[src/rtl/spine_switch_if.sv]
// Spine-side bundle: per-port source flits/valids, destination backpressure,
// delivered flits/strobes and status. The switch uses the slave modport.
interface spine_switch_if #(
  parameter int NPORTS = 4,
  parameter int DWIDTH = 8
);
  logic [NPORTS*DWIDTH-1:0] src_data;
  logic [NPORTS-1:0]        src_valid;
  logic [NPORTS-1:0]        dst_full;
  logic [NPORTS*DWIDTH-1:0] dst_data;
  logic [NPORTS-1:0]        dst_valid;
  logic [NPORTS-1:0]        overflow;
  logic                     busy;

  modport master (
    output src_data, src_valid, dst_full,
    input  dst_data, dst_valid, overflow, busy
  );

  modport slave (
    input  src_data, src_valid, dst_full,
    output dst_data, dst_valid, overflow, busy
  );
endinterface

[src/rtl/spine_switch.sv]
// Spine crossbar: per-source holding queues, round-robin single grant per cycle,
// registered one-hot delivery. Define SPINE_STATS_EN to add the delivered_cnt output.
module spine_switch #(
  parameter int NPORTS     = 4,
  parameter int DWIDTH     = 8,
  parameter int HOLD_DEPTH = 2
) (
  input  logic         clk,
  input  logic         rstn,
  spine_switch_if.slave bus
`ifdef SPINE_STATS_EN
  ,
  output logic [15:0]  delivered_cnt
`endif
);
  localparam int PW = (NPORTS > 1) ? $clog2(NPORTS) : 1;
  localparam int AW = (HOLD_DEPTH > 1) ? $clog2(HOLD_DEPTH) : 1;
  localparam int CW = AW + 1;

  logic [DWIDTH-1:0]        mem_q [NPORTS][HOLD_DEPTH];
  logic [DWIDTH-1:0]        mem_d [NPORTS][HOLD_DEPTH];
  logic [AW-1:0]            wr_ptr_q [NPORTS];
  logic [AW-1:0]            wr_ptr_d [NPORTS];
  logic [AW-1:0]            rd_ptr_q [NPORTS];
  logic [AW-1:0]            rd_ptr_d [NPORTS];
  logic [CW-1:0]            cnt_q [NPORTS];
  logic [CW-1:0]            cnt_d [NPORTS];
  logic [NPORTS-1:0]        ovf_q, ovf_d;
  logic [PW-1:0]            last_grant_q, last_grant_d;
  logic [NPORTS-1:0]        dvld_q, dvld_d;
  logic [NPORTS*DWIDTH-1:0] ddata_q, ddata_d;

  logic [DWIDTH-1:0]        head_data [NPORTS];
  logic [PW-1:0]            head_dest [NPORTS];
  logic [NPORTS-1:0]        eligible;
  logic                     gnt_vld;
  logic [PW-1:0]            gnt_idx;
  logic [PW-1:0]            idx;
  logic                     pop, acc;
  logic                     any_queued;

  // Head-of-queue view and round-robin arbitration
  always_comb begin
    eligible = '0;
    for (int p = 0; p < NPORTS; p++) begin
      head_data[p] = mem_q[p][rd_ptr_q[p]];
      head_dest[p] = head_data[p][DWIDTH-1 -: PW];
      eligible[p]  = (cnt_q[p] != '0) && !bus.dst_full[head_dest[p]];
    end
    gnt_vld = 1'b0;
    gnt_idx = '0;
    idx     = '0;
    for (int i = 1; i <= NPORTS; i++) begin
      idx = last_grant_q + PW'(i);
      if (!gnt_vld && eligible[idx]) begin
        gnt_vld = 1'b1;
        gnt_idx = idx;
      end
    end
  end

  // Queue updates; a full queue still accepts a push when its head pops this cycle
  always_comb begin
    mem_d      = mem_q;
    wr_ptr_d   = wr_ptr_q;
    rd_ptr_d   = rd_ptr_q;
    cnt_d      = cnt_q;
    ovf_d      = ovf_q;
    pop        = 1'b0;
    acc        = 1'b0;
    any_queued = 1'b0;
    for (int p = 0; p < NPORTS; p++) begin
      pop = gnt_vld && (gnt_idx == PW'(p));
      acc = bus.src_valid[p] && ((cnt_q[p] != CW'(HOLD_DEPTH)) || pop);
      if (acc) begin
        mem_d[p][wr_ptr_q[p]] = bus.src_data[p*DWIDTH +: DWIDTH];
        wr_ptr_d[p]           = wr_ptr_q[p] + AW'(1);
      end else if (bus.src_valid[p]) begin
        ovf_d[p] = 1'b1;
      end
      if (pop) rd_ptr_d[p] = rd_ptr_q[p] + AW'(1);
      if (acc && !pop)      cnt_d[p] = cnt_q[p] + CW'(1);
      else if (!acc && pop) cnt_d[p] = cnt_q[p] - CW'(1);
      if (cnt_q[p] != '0) any_queued = 1'b1;
    end
  end

  // Delivery register: only the granted destination's lane changes
  always_comb begin
    dvld_d       = '0;
    ddata_d      = ddata_q;
    last_grant_d = last_grant_q;
    if (gnt_vld) begin
      dvld_d[head_dest[gnt_idx]]                         = 1'b1;
      ddata_d[int'(head_dest[gnt_idx])*DWIDTH +: DWIDTH] = head_data[gnt_idx];
      last_grant_d                                       = gnt_idx;
    end
  end

  always_ff @(posedge clk) begin
    mem_q <= mem_d;
  end

  always_ff @(posedge clk or negedge rstn) begin
    if (!rstn) begin
      for (int p = 0; p < NPORTS; p++) begin
        wr_ptr_q[p] <= '0;
        rd_ptr_q[p] <= '0;
        cnt_q[p]    <= '0;
      end
      ovf_q        <= '0;
      last_grant_q <= PW'(NPORTS - 1);
      dvld_q       <= '0;
      ddata_q      <= '0;
    end else begin
      wr_ptr_q     <= wr_ptr_d;
      rd_ptr_q     <= rd_ptr_d;
      cnt_q        <= cnt_d;
      ovf_q        <= ovf_d;
      last_grant_q <= last_grant_d;
      dvld_q       <= dvld_d;
      ddata_q      <= ddata_d;
    end
  end

`ifdef SPINE_STATS_EN
  logic [15:0] stat_q, stat_d;

  always_comb begin
    stat_d = stat_q + {15'd0, |dvld_d};
  end

  always_ff @(posedge clk or negedge rstn) begin
    if (!rstn) stat_q <= '0;
    else       stat_q <= stat_d;
  end

  assign delivered_cnt = stat_q;
`endif

  assign bus.dst_valid = dvld_q;
  assign bus.dst_data  = ddata_q;
  assign bus.overflow  = ovf_q;
  assign bus.busy      = any_queued || (|dvld_q);
endmodule

[src/flat_wrapper.sv]
// flat-port wrapper written by rule: the top's interface ports become plain ports
module spine_switch_flat 
#(
  parameter int NPORTS     = 4,
  parameter int DWIDTH     = 8,
  parameter int HOLD_DEPTH = 2
)
  (clk, rstn, bus_src_data, bus_src_valid, bus_dst_full, bus_dst_data, bus_dst_valid, bus_overflow, bus_busy);
  spine_switch_if #(.NPORTS(NPORTS), .DWIDTH(DWIDTH)) bus_i ();
  input  logic clk;
  input  logic rstn;
  input wire logic [$bits(bus_i.src_data)-1:0] bus_src_data;
  input wire logic [$bits(bus_i.src_valid)-1:0] bus_src_valid;
  input wire logic [$bits(bus_i.dst_full)-1:0] bus_dst_full;
  output wire logic [$bits(bus_i.dst_data)-1:0] bus_dst_data;
  output wire logic [$bits(bus_i.dst_valid)-1:0] bus_dst_valid;
  output wire logic [$bits(bus_i.overflow)-1:0] bus_overflow;
  output wire logic [$bits(bus_i.busy)-1:0] bus_busy;
  assign bus_i.src_data = bus_src_data;
  assign bus_i.src_valid = bus_src_valid;
  assign bus_i.dst_full = bus_dst_full;
  assign bus_dst_data = bus_i.dst_data;
  assign bus_dst_valid = bus_i.dst_valid;
  assign bus_overflow = bus_i.overflow;
  assign bus_busy = bus_i.busy;
  spine_switch #(.NPORTS(NPORTS), .DWIDTH(DWIDTH), .HOLD_DEPTH(HOLD_DEPTH)) u_core (.clk(clk), .rstn(rstn), .bus(bus_i));
endmodule
[config.mk]
export PLATFORM = ihp-sg13g2
export DESIGN_NAME = spine_switch_flat
export DESIGN_NICKNAME = d
export VERILOG_FILES = /design/src/rtl/spine_switch_if.sv /design/src/rtl/spine_switch.sv /design/src/flat_wrapper.sv
export SDC_FILE = /design/constraint.sdc
export NUM_CORES = 1
export LEC_CHECK = 0
export ABC_AREA = 1
export BUFFER_PORTS_ARGS = -buffer_cell sg13g2_buf_2
export CAP_MARGIN = 20
export CORE_MARGIN = 20
export CORE_UTILIZATION = 40
export CTS_CLUSTER_SIZE = 7
export DETAILED_ROUTE_END_ITERATION = 8
export PLACE_DENSITY_LB_ADDON = 0.12
export SETUP_SLACK_MARGIN = 0.5
export SLEW_MARGIN = 20
export SYNTH_ARGS = -nofsm -noshare
export SYNTH_HDL_FRONTEND = slang
export SYNTH_SLANG_ARGS = --single-unit
export TNS_END_PERCENT = 1
[constraint.sdc]
create_clock -name clk -period 4.05 [get_ports clk]
set_clock_uncertainty 0.1 [all_clocks]
set_input_delay 0.2025 -clock clk [delete_from_list [all_inputs] [get_ports clk]]
set_output_delay 0.2025 -clock clk [all_outputs]
set_load 0.005 [all_outputs]
==> impl_results.md, run 1 <==
- Hold Path Sink: u_core.bus.dst_data[23]$_DFFE_PN0P_
- Fillers: between 1.5k and 2k
- Global-route wire length before repair: 33760 µm
- Vias in the first global route: approximately 5.5k
- Total gr overflow: 0
- Tot GR Track Use: 0.06921
- Syn Inst Count: 729
- Worst min path class: flop to flop
- R2R setup slack: ~1200 ps
- Cell repeated most along the worst path: nand2_1
- CP required: 4190 ps
- Via-to-Cell Ratio: ~5.2
- Post-synthesis mux area share: 0
- Post-synthesis simple-gate area fraction: 0.2682
- Hold Path Origin: u_core.bus.dst_data[23]$_DFFE_PN0P_
- DR WL/cell: roughly 22 µm
- Hold_ws: ~180 ps
- # rows: between 40 and 50
- Failing checks: fanout limit
- Critical path endpoint category: flop
- # DRC: 0
- Xor and xnor area share after synthesis: 0.02131
- Post-synthesis register bit count: ~120
- DR WL Metal3: between 10000 and 15000 µm
- Final core utilization: 0.5403
- RSZ-0062 raised after global routing: false
- CP peak stage delay: between 200 and 300 ps
- Metal2 wire length: ~11000 µm
- Crit Path Max Fanout: 8
- Core area: 26140 µm²
- Routability cong.: approximately 0.53
- CTS Buffer Depth: 3
- Reg-to-reg startpoint: u_core.rd_ptr_q[3]$_DFFE_PN0P_
- CTS tree: built
- Synth top cells by count: nand2_1, dfrbpq_1, o21ai_1, inv_1, nand3_1
- Max-fanout violation count: 1
- Proportion of layout cells with a drive suffix above 1: 0.1711
- Compound-cell area share of the yosys netlist: 0.1021
- Ant diodes: 0
- Drt first pass iters: 4
- Setup violations, final: 0
- CTS Buf Count: 49
- TAP cells: 0
- Buf+Inv Stages, Crit Path: 4
- Via count: 5120
- Final antenna-violating net count: 0
- Final count of hold timing violations: 0
- Antenna violations before repair: 0
- Max frequency: 350.5 MHz
- # nets final: just over 1k
- CP Launch Type: flop
- Clk Tree Root Cell: buf_8
- Worst path slowest cell: nand3_1
- Die Width: about 210 µm
- Dpl hpwl: between 15000 and 20000 µm
- Worst reg2reg path depth: 22
- Ranking of synthesized cells by area: dfrbpq_1, nand2_1, o21ai_1
- CTS H-Tree Depth: 5
- Synth top area share: 0.5260
- Syn Area/Cell: 14.95 µm²
- Worst slew pin tran: roughly 320 ps
- Initial DRC count: 212
- Worst skew pair latency: around 380 ps
- MaxCap Viol Count: 0
- Synth area leader: dfrbpq_1
- Min cycle time layout: around 2900 ps
- Cell area after synthesis: around 11000 µm²
- Hold Crit Depth: 1
- DR WL Metal4: ~350 µm
- Main combinational cell family by area after synthesis: simple AND/OR/NAND/NOR gates
- Cell family with most CP delay: simple AND/OR/NAND/NOR gates
- CP Data Arrival Time: 3000 ps
- Rel. slew slack: 0.8728
- Die area: around 42000 µm²
- Initial core utilization: 0.4169
- Setup Total Neg Slack: 0 ps
- Final Max Tran Viols: 0
- Cell chain of the critical path: buf_1 > buf_1 > nand2_1 > nand2_1 > nand2_1 > nand3b_1 > nand2_2 > nand2_1 > nand2_1 > nand2_1 > nand2_1 > nand2_2 > nand3_1 > nand3_1 > nand2_2 > buf_1 > o21ai_1 > nor2_2 > buf_1 > nand2_2 > nand2_1 > nand2_1
- Main synth FF type: dfrbpq_1
- Clock-pin slew on the worst setup and hold paths: 20 ps
- Register area share after synthesis: 0.5260
- Synth-to-layout area growth: 29.60%
- Ports: between 80 and 90
- Most frequent cell after synthesis: nand2_1
- CTS sink cnt: roughly 120
- Fin crit share: 0.7044
- Port bufs: a little under 80
- Reg-to-reg critical path endpoint: u_core.bus.dst_data[9]$_DFFE_PN0P_
- YS warnings: 1
- Largest net degree at the start of global routing: 17
- Routed Wire Length: approximately 21000 µm
- Status: finished, violations left
- Kind of critical path: flop to flop
- Die height: 205.1 µm
- Unique masters post-synth: 28
per-stage QoR:
stage | cell area, µm² | setup WS, ps | instances
floorplan | 11380 | 2159 | 795
global placement | 11960 | 1253 | 879
detailed placement | 11960 | 1172 | 879
CTS | 14120 | 1159 | 976
global route | 14120 | 813.4 | 976
finish | 14120 | 1197 | 976
repair_timing:
item                      in CTS  in global routing
hold buffers                  37                  0
resized for setup              0                  0
hold endpoints to repair      74                  0
setup buffers                  0                  0
layout make-up:
class / instances / area, µm² / area share
Clock inverter: 11 / 59.88 / 0.004239
Inverter: 83 / 464.5 / 0.03289
Clock buffer: 49 / 1504 / 0.1065
Tie cell: 68 / 493.5 / 0.03494
Timing Repair Buffer: 155 / 1602 / 0.1134
Multi-Input combinational cell: 493 / 4267 / 0.3022
Sequential cell: 117 / 5732 / 0.4058
logic make-up after synthesis:
family	Yosys count
AO/OA/AOI/OAI	121
XOR/XNOR	16
buffers and inverters	117
flip-flops	117
other	2
AND/OR/NAND/NOR	356
sequential cells by signal (all words and copies together) (netlist names):
register and cells:
u_core.mem_q 64, u_core.bus.dst_data 27, u_core.cnt_q 8, u_core.bus.dst_valid 4
u_core.bus.overflow 4, u_core.rd_ptr_q 4, u_core.wr_ptr_q 4, u_core.last_grant_q 2
per-layer routing:
metal | vias to the layer above | track usage | part of all wire
Metal1 | 2815 | - | -
Metal2 | 2253 | 0.1610 | 0.51
Metal3 | 52 | 0.1201 | 0.48
Metal4 | 0 | 0 | 0.017
Metal5 | - | 0 | 0
worst max-delay path by stage:
stage | cells past startpoint | slack, ps | from | to
final | 22 | 1200 | u_core.rd_ptr_q[3]$_DFFE_PN0P_ | u_core.bus.dst_data[9]$_DFFE_PN0P_
after global placement | 21 | 1250 | u_core.rd_ptr_q[3]$_DFFE_PN0P_ | u_core.bus.dst_data[9]$_DFFE_PN0P_
after global routing | 21 | 810 | u_core.rd_ptr_q[3]$_DFFE_PN0P_ | u_core.bus.dst_data[9]$_DFFE_PN0P_
after CTS | 22 | 1160 | u_core.rd_ptr_q[3]$_DFFE_PN0P_ | u_core.bus.dst_data[9]$_DFFE_PN0P_
after floorplan | 21 | 2160 | u_core.rd_ptr_q[1]$_DFFE_PN0P_ | u_core.bus.dst_data[2]$_DFFE_PN0P_
after detailed placement | 22 | 1170 | u_core.rd_ptr_q[3]$_DFFE_PN0P_ | u_core.bus.dst_data[9]$_DFFE_PN0P_
cells in the final DEF, fill, tap and decap left out:
master         instances
a21oi_1               21
nor3_2                 1
buf_1                 40
buf_2                 78
nand2b_1              19
dfrbpq_1             117
inv_2                  4
dlygate4sd3_1         37
tielo                  4
nor2_1                24
nor2b_2                3
nand3b_1               6
nand2_2               21
buf_8                 33
nand3_1               55
inv_1                 89
inv_4                  1
xnor2_1               10
a21o_1                 4
nand2b_2               1
nand4_1                3
buf_16                16
o21ai_1               96
nand2_1              205
nor4_1                 2
tiehi                 64
nor2b_1                7
xor2_1                 6
nor2_2                 9
Power of run 1 is left out: the tool's default activity adds up to more than one toggle a clock period on the data nets, which glitch-free logic cannot reach.
==> run 2: changes to the inputs <==
==> constraint.sdc (replaced) <==
create_clock -name clk -period 2.6 [get_ports clk]
set_clock_uncertainty 0.1 [all_clocks]
set_input_delay 0.13 -clock clk [delete_from_list [all_inputs] [get_ports clk]]
set_output_delay 0.13 -clock clk [all_outputs]
set_load 0.005 [all_outputs]
==> run 2 against run 1 <==
Compared with the run above: the run still ends with fanout limit unresolved; via count up 6.7%; clock-buffer cell count stayed put; global-route usage is 0.22 points higher; die area stayed put; first-iteration DRC count is 5.7% lower; worst setup slack lost 830 ps; register-to-register slack lost 830 ps; hold slack lost 1.8 ps; routed wire length increased by 7.8%; final cell count rose by 6.9%; sequential cell count is the same; maximum frequency increased by 28%; critical endpoint is now u_core.bus.dst_data[13]$_DFFE_PN0P_; highest routed layer unchanged.
==> impl_results.md, run 2 (synthesized netlist as in run 1, its figures left out) <==
- Initial DRC count: 200 (was 212)
- Min cycle time layout: 2230 ps (was 2853 ps)
- CP Launch Type: flop (unchanged)
- # nets final: 1076 (was 1009)
- Routed Wire Length: 22840 µm (was 21200 µm)
- Max reg flops: 64 (unchanged)
- Ports: 83 (unchanged)
- Clock-pin slew on the worst setup and hold paths: 20 ps (about the same)
- Commonest non-fill, non-tap cells in the layout: nand2_1, dfrbpq_1, o21ai_1 (unchanged)
- CP required: 2750 ps (was 4190 ps)
- Setup Total Neg Slack: 0 ps (unchanged)
- Proportion of layout cells with a drive suffix above 1: 0.2311 (was 0.1711)
- Routability cong.: 0.5219 (was 0.5251)
- Dpl hpwl: 16720 µm (was 16560 µm)
- TAP cells: 0 (unchanged)
- Max frequency: 448.5 MHz (was 350.5 MHz)
- Setup violations, final: 0 (unchanged)
- Critical path endpoint category: flop (unchanged)
- Worst slew pin tran: 311.6 ps (was 318.9 ps)
- Worst skew pair latency: 370 ps (was 380 ps)
- Cell repeated most along the worst path: buf_1 (was nand2_1)
- Tot GR Track Use: 0.07145 (was 0.06921)
- CTS H-Tree Depth: 5 (unchanged)
- Failing checks: fanout limit (unchanged)
- # DRC: 0 (unchanged)
- CTS tree: built (unchanged)
- Global-route wire length before repair: 34680 µm (was 33760 µm)
- Ant diodes: 0 (unchanged)
- RSZ-0062 raised after global routing: true (was false)
- Worst min path class: flop to flop (unchanged)
- Fin crit share: 0.8576 (was 0.7044)
- Most flop-heavy register: u_core.mem_q (unchanged)
- Antenna violations before repair: 0 (unchanged)
- CP peak stage delay: 220 ps (was 290 ps)
- Status: finished, violations left (unchanged)
- Vias in the first global route: 5484 (was 5482)
- Rel. slew slack: 0.8757 (was 0.8728)
- DR WL Metal3: 10130 µm (was 10090 µm)
- Final antenna-violating net count: 0 (unchanged)
- CTS Buf Count: 49 (unchanged)
- Die height: 205.1 µm (unchanged)
- Core area: 26140 µm² (unchanged)
- Die Width: 205.1 µm (unchanged)
- Final Max Tran Viols: 0 (unchanged)
- Kind of critical path: flop to flop (unchanged)
- Fillers: 1492 (was 1501)
- CP Data Arrival Time: 2380 ps (was 3000 ps)
- Clk Tree Root Cell: buf_8 (unchanged)
- Synth-to-layout area growth: 37.36% (was 29.60%)
- Via-to-Cell Ratio: 5.237 (was 5.246)
- Final count of hold timing violations: 0 (unchanged)
- Hold_ws: 177.6 ps (was 179.4 ps)
- Pre-CTS WS: 209.3 ps (was 1172 ps)
- Port bufs: 78 (unchanged)
- Worst Setup Slack, final: 370.3 ps (was 1197 ps)
- Worst path slowest cell: dfrbpq_2 (was nand3_1)
- Crit Path Max Fanout: 8 (unchanged)
- Drt first pass iters: 4 (unchanged)
- Placed cell count: 886 (was 879)
- Most common cell after layout, fill and taps aside: nand2_1 (unchanged)
- Non-Filler Instances: 1043 (was 976)
- Die area: 42050 µm² (unchanged)
- Total gr overflow: 0 (unchanged)
- MaxCap Viol Count: 0 (unchanged)
- DR WL/cell: 21.90 µm (was 21.72 µm)
- CTS sink cnt: 117 (unchanged)
- Initial core utilization: 0.4169 (unchanged)
- DR WL Metal4: 587 µm (was 353 µm)
- Max-fanout violation count: 1 (unchanged)
- Largest net degree at the start of global routing: 17 (unchanged)
- R2R setup slack: 370 ps (was 1200 ps)
- Via count: 5462 (was 5120)
- CTS Buffer Depth: 3 (unchanged)
- Metal2 wire length: 12120 µm (was 10750 µm)
- # rows: 42 (unchanged)
## run 2: through the flow
| step | util | area (µm²) |
|---|---|---|
| 3_5_place_dp | 0.4595 | 12010 |
| 4_1_cts | 0.5523 | 14440 |
| 3_3_place_gp | 0.4595 | 12010 |
| 2_1_floorplan | - | 11380 |
| 6_report | 0.5727 | 14970 |
| 5_1_grt | 0.5727 | 14970 |
## run 2: layout make-up
cell class	count	area (µm²)	area share
flip-flops and latches	117	5739	0.3834
multi-input cells	493	4418	0.2952
repair buffers	222	2286	0.1527
clock buffers	49	1504	0.1005
tie cells	68	493.5	0.03297
inverters	83	468.1	0.03127
clock inverters	11	59.88	0.004000
## run 2: worst paths after layout
check	start	to	cells past startpoint
max in group asynchronous	rstn	u_core.cnt_q[6]$_DFFE_PN0P_	5
setup reg to reg	u_core.rd_ptr_q[2]$_DFFE_PN0P_	u_core.bus.dst_data[13]$_DFFE_PN0P_	26
hold reg to reg	u_core.bus.dst_data[14]$_DFFE_PN0P_	u_core.bus.dst_data[14]$_DFFE_PN0P_	1
setup / recovery	u_core.rd_ptr_q[2]$_DFFE_PN0P_	u_core.bus.dst_data[13]$_DFFE_PN0P_	26
hold / removal	u_core.bus.dst_data[14]$_DFFE_PN0P_	u_core.bus.dst_data[14]$_DFFE_PN0P_	1
min in group asynchronous	rstn	u_core.bus.dst_data[14]$_DFFE_PN0P_	2
## run 2: what timing repair did
| item | 4_1_cts | 5_1_grt |
|---|---|---|
| pin swaps | 11 | 29 |
| setup buffers | 20 | 40 |
| endpoints found under the setup margin | 96 | 102 |
| endpoints found under the hold margin | 84 | 0 |
| hold buffers | 37 | 0 |
| gates resized for setup | 24 | 46 |
## run 2: metal layers
metal | part of all wire | vias to the layer above | global-route usage
Metal5 | 0 | - | 0
Metal4 | 0.026 | 0 | 0
Metal3 | 0.44 | 88 | 0.1164
Metal2 | 0.53 | 2413 | 0.1759
Metal1 | - | 2961 | -
## run 2: critical path, delay by kind of cell, from the launching register on
family / cells / cell delay (ps)
buf+inv: 19 / 1380
flops: 1 / 220
simple gates: 5 / 230
compound gates: 2 / 170
Power of run 2 is left out for the same reason.
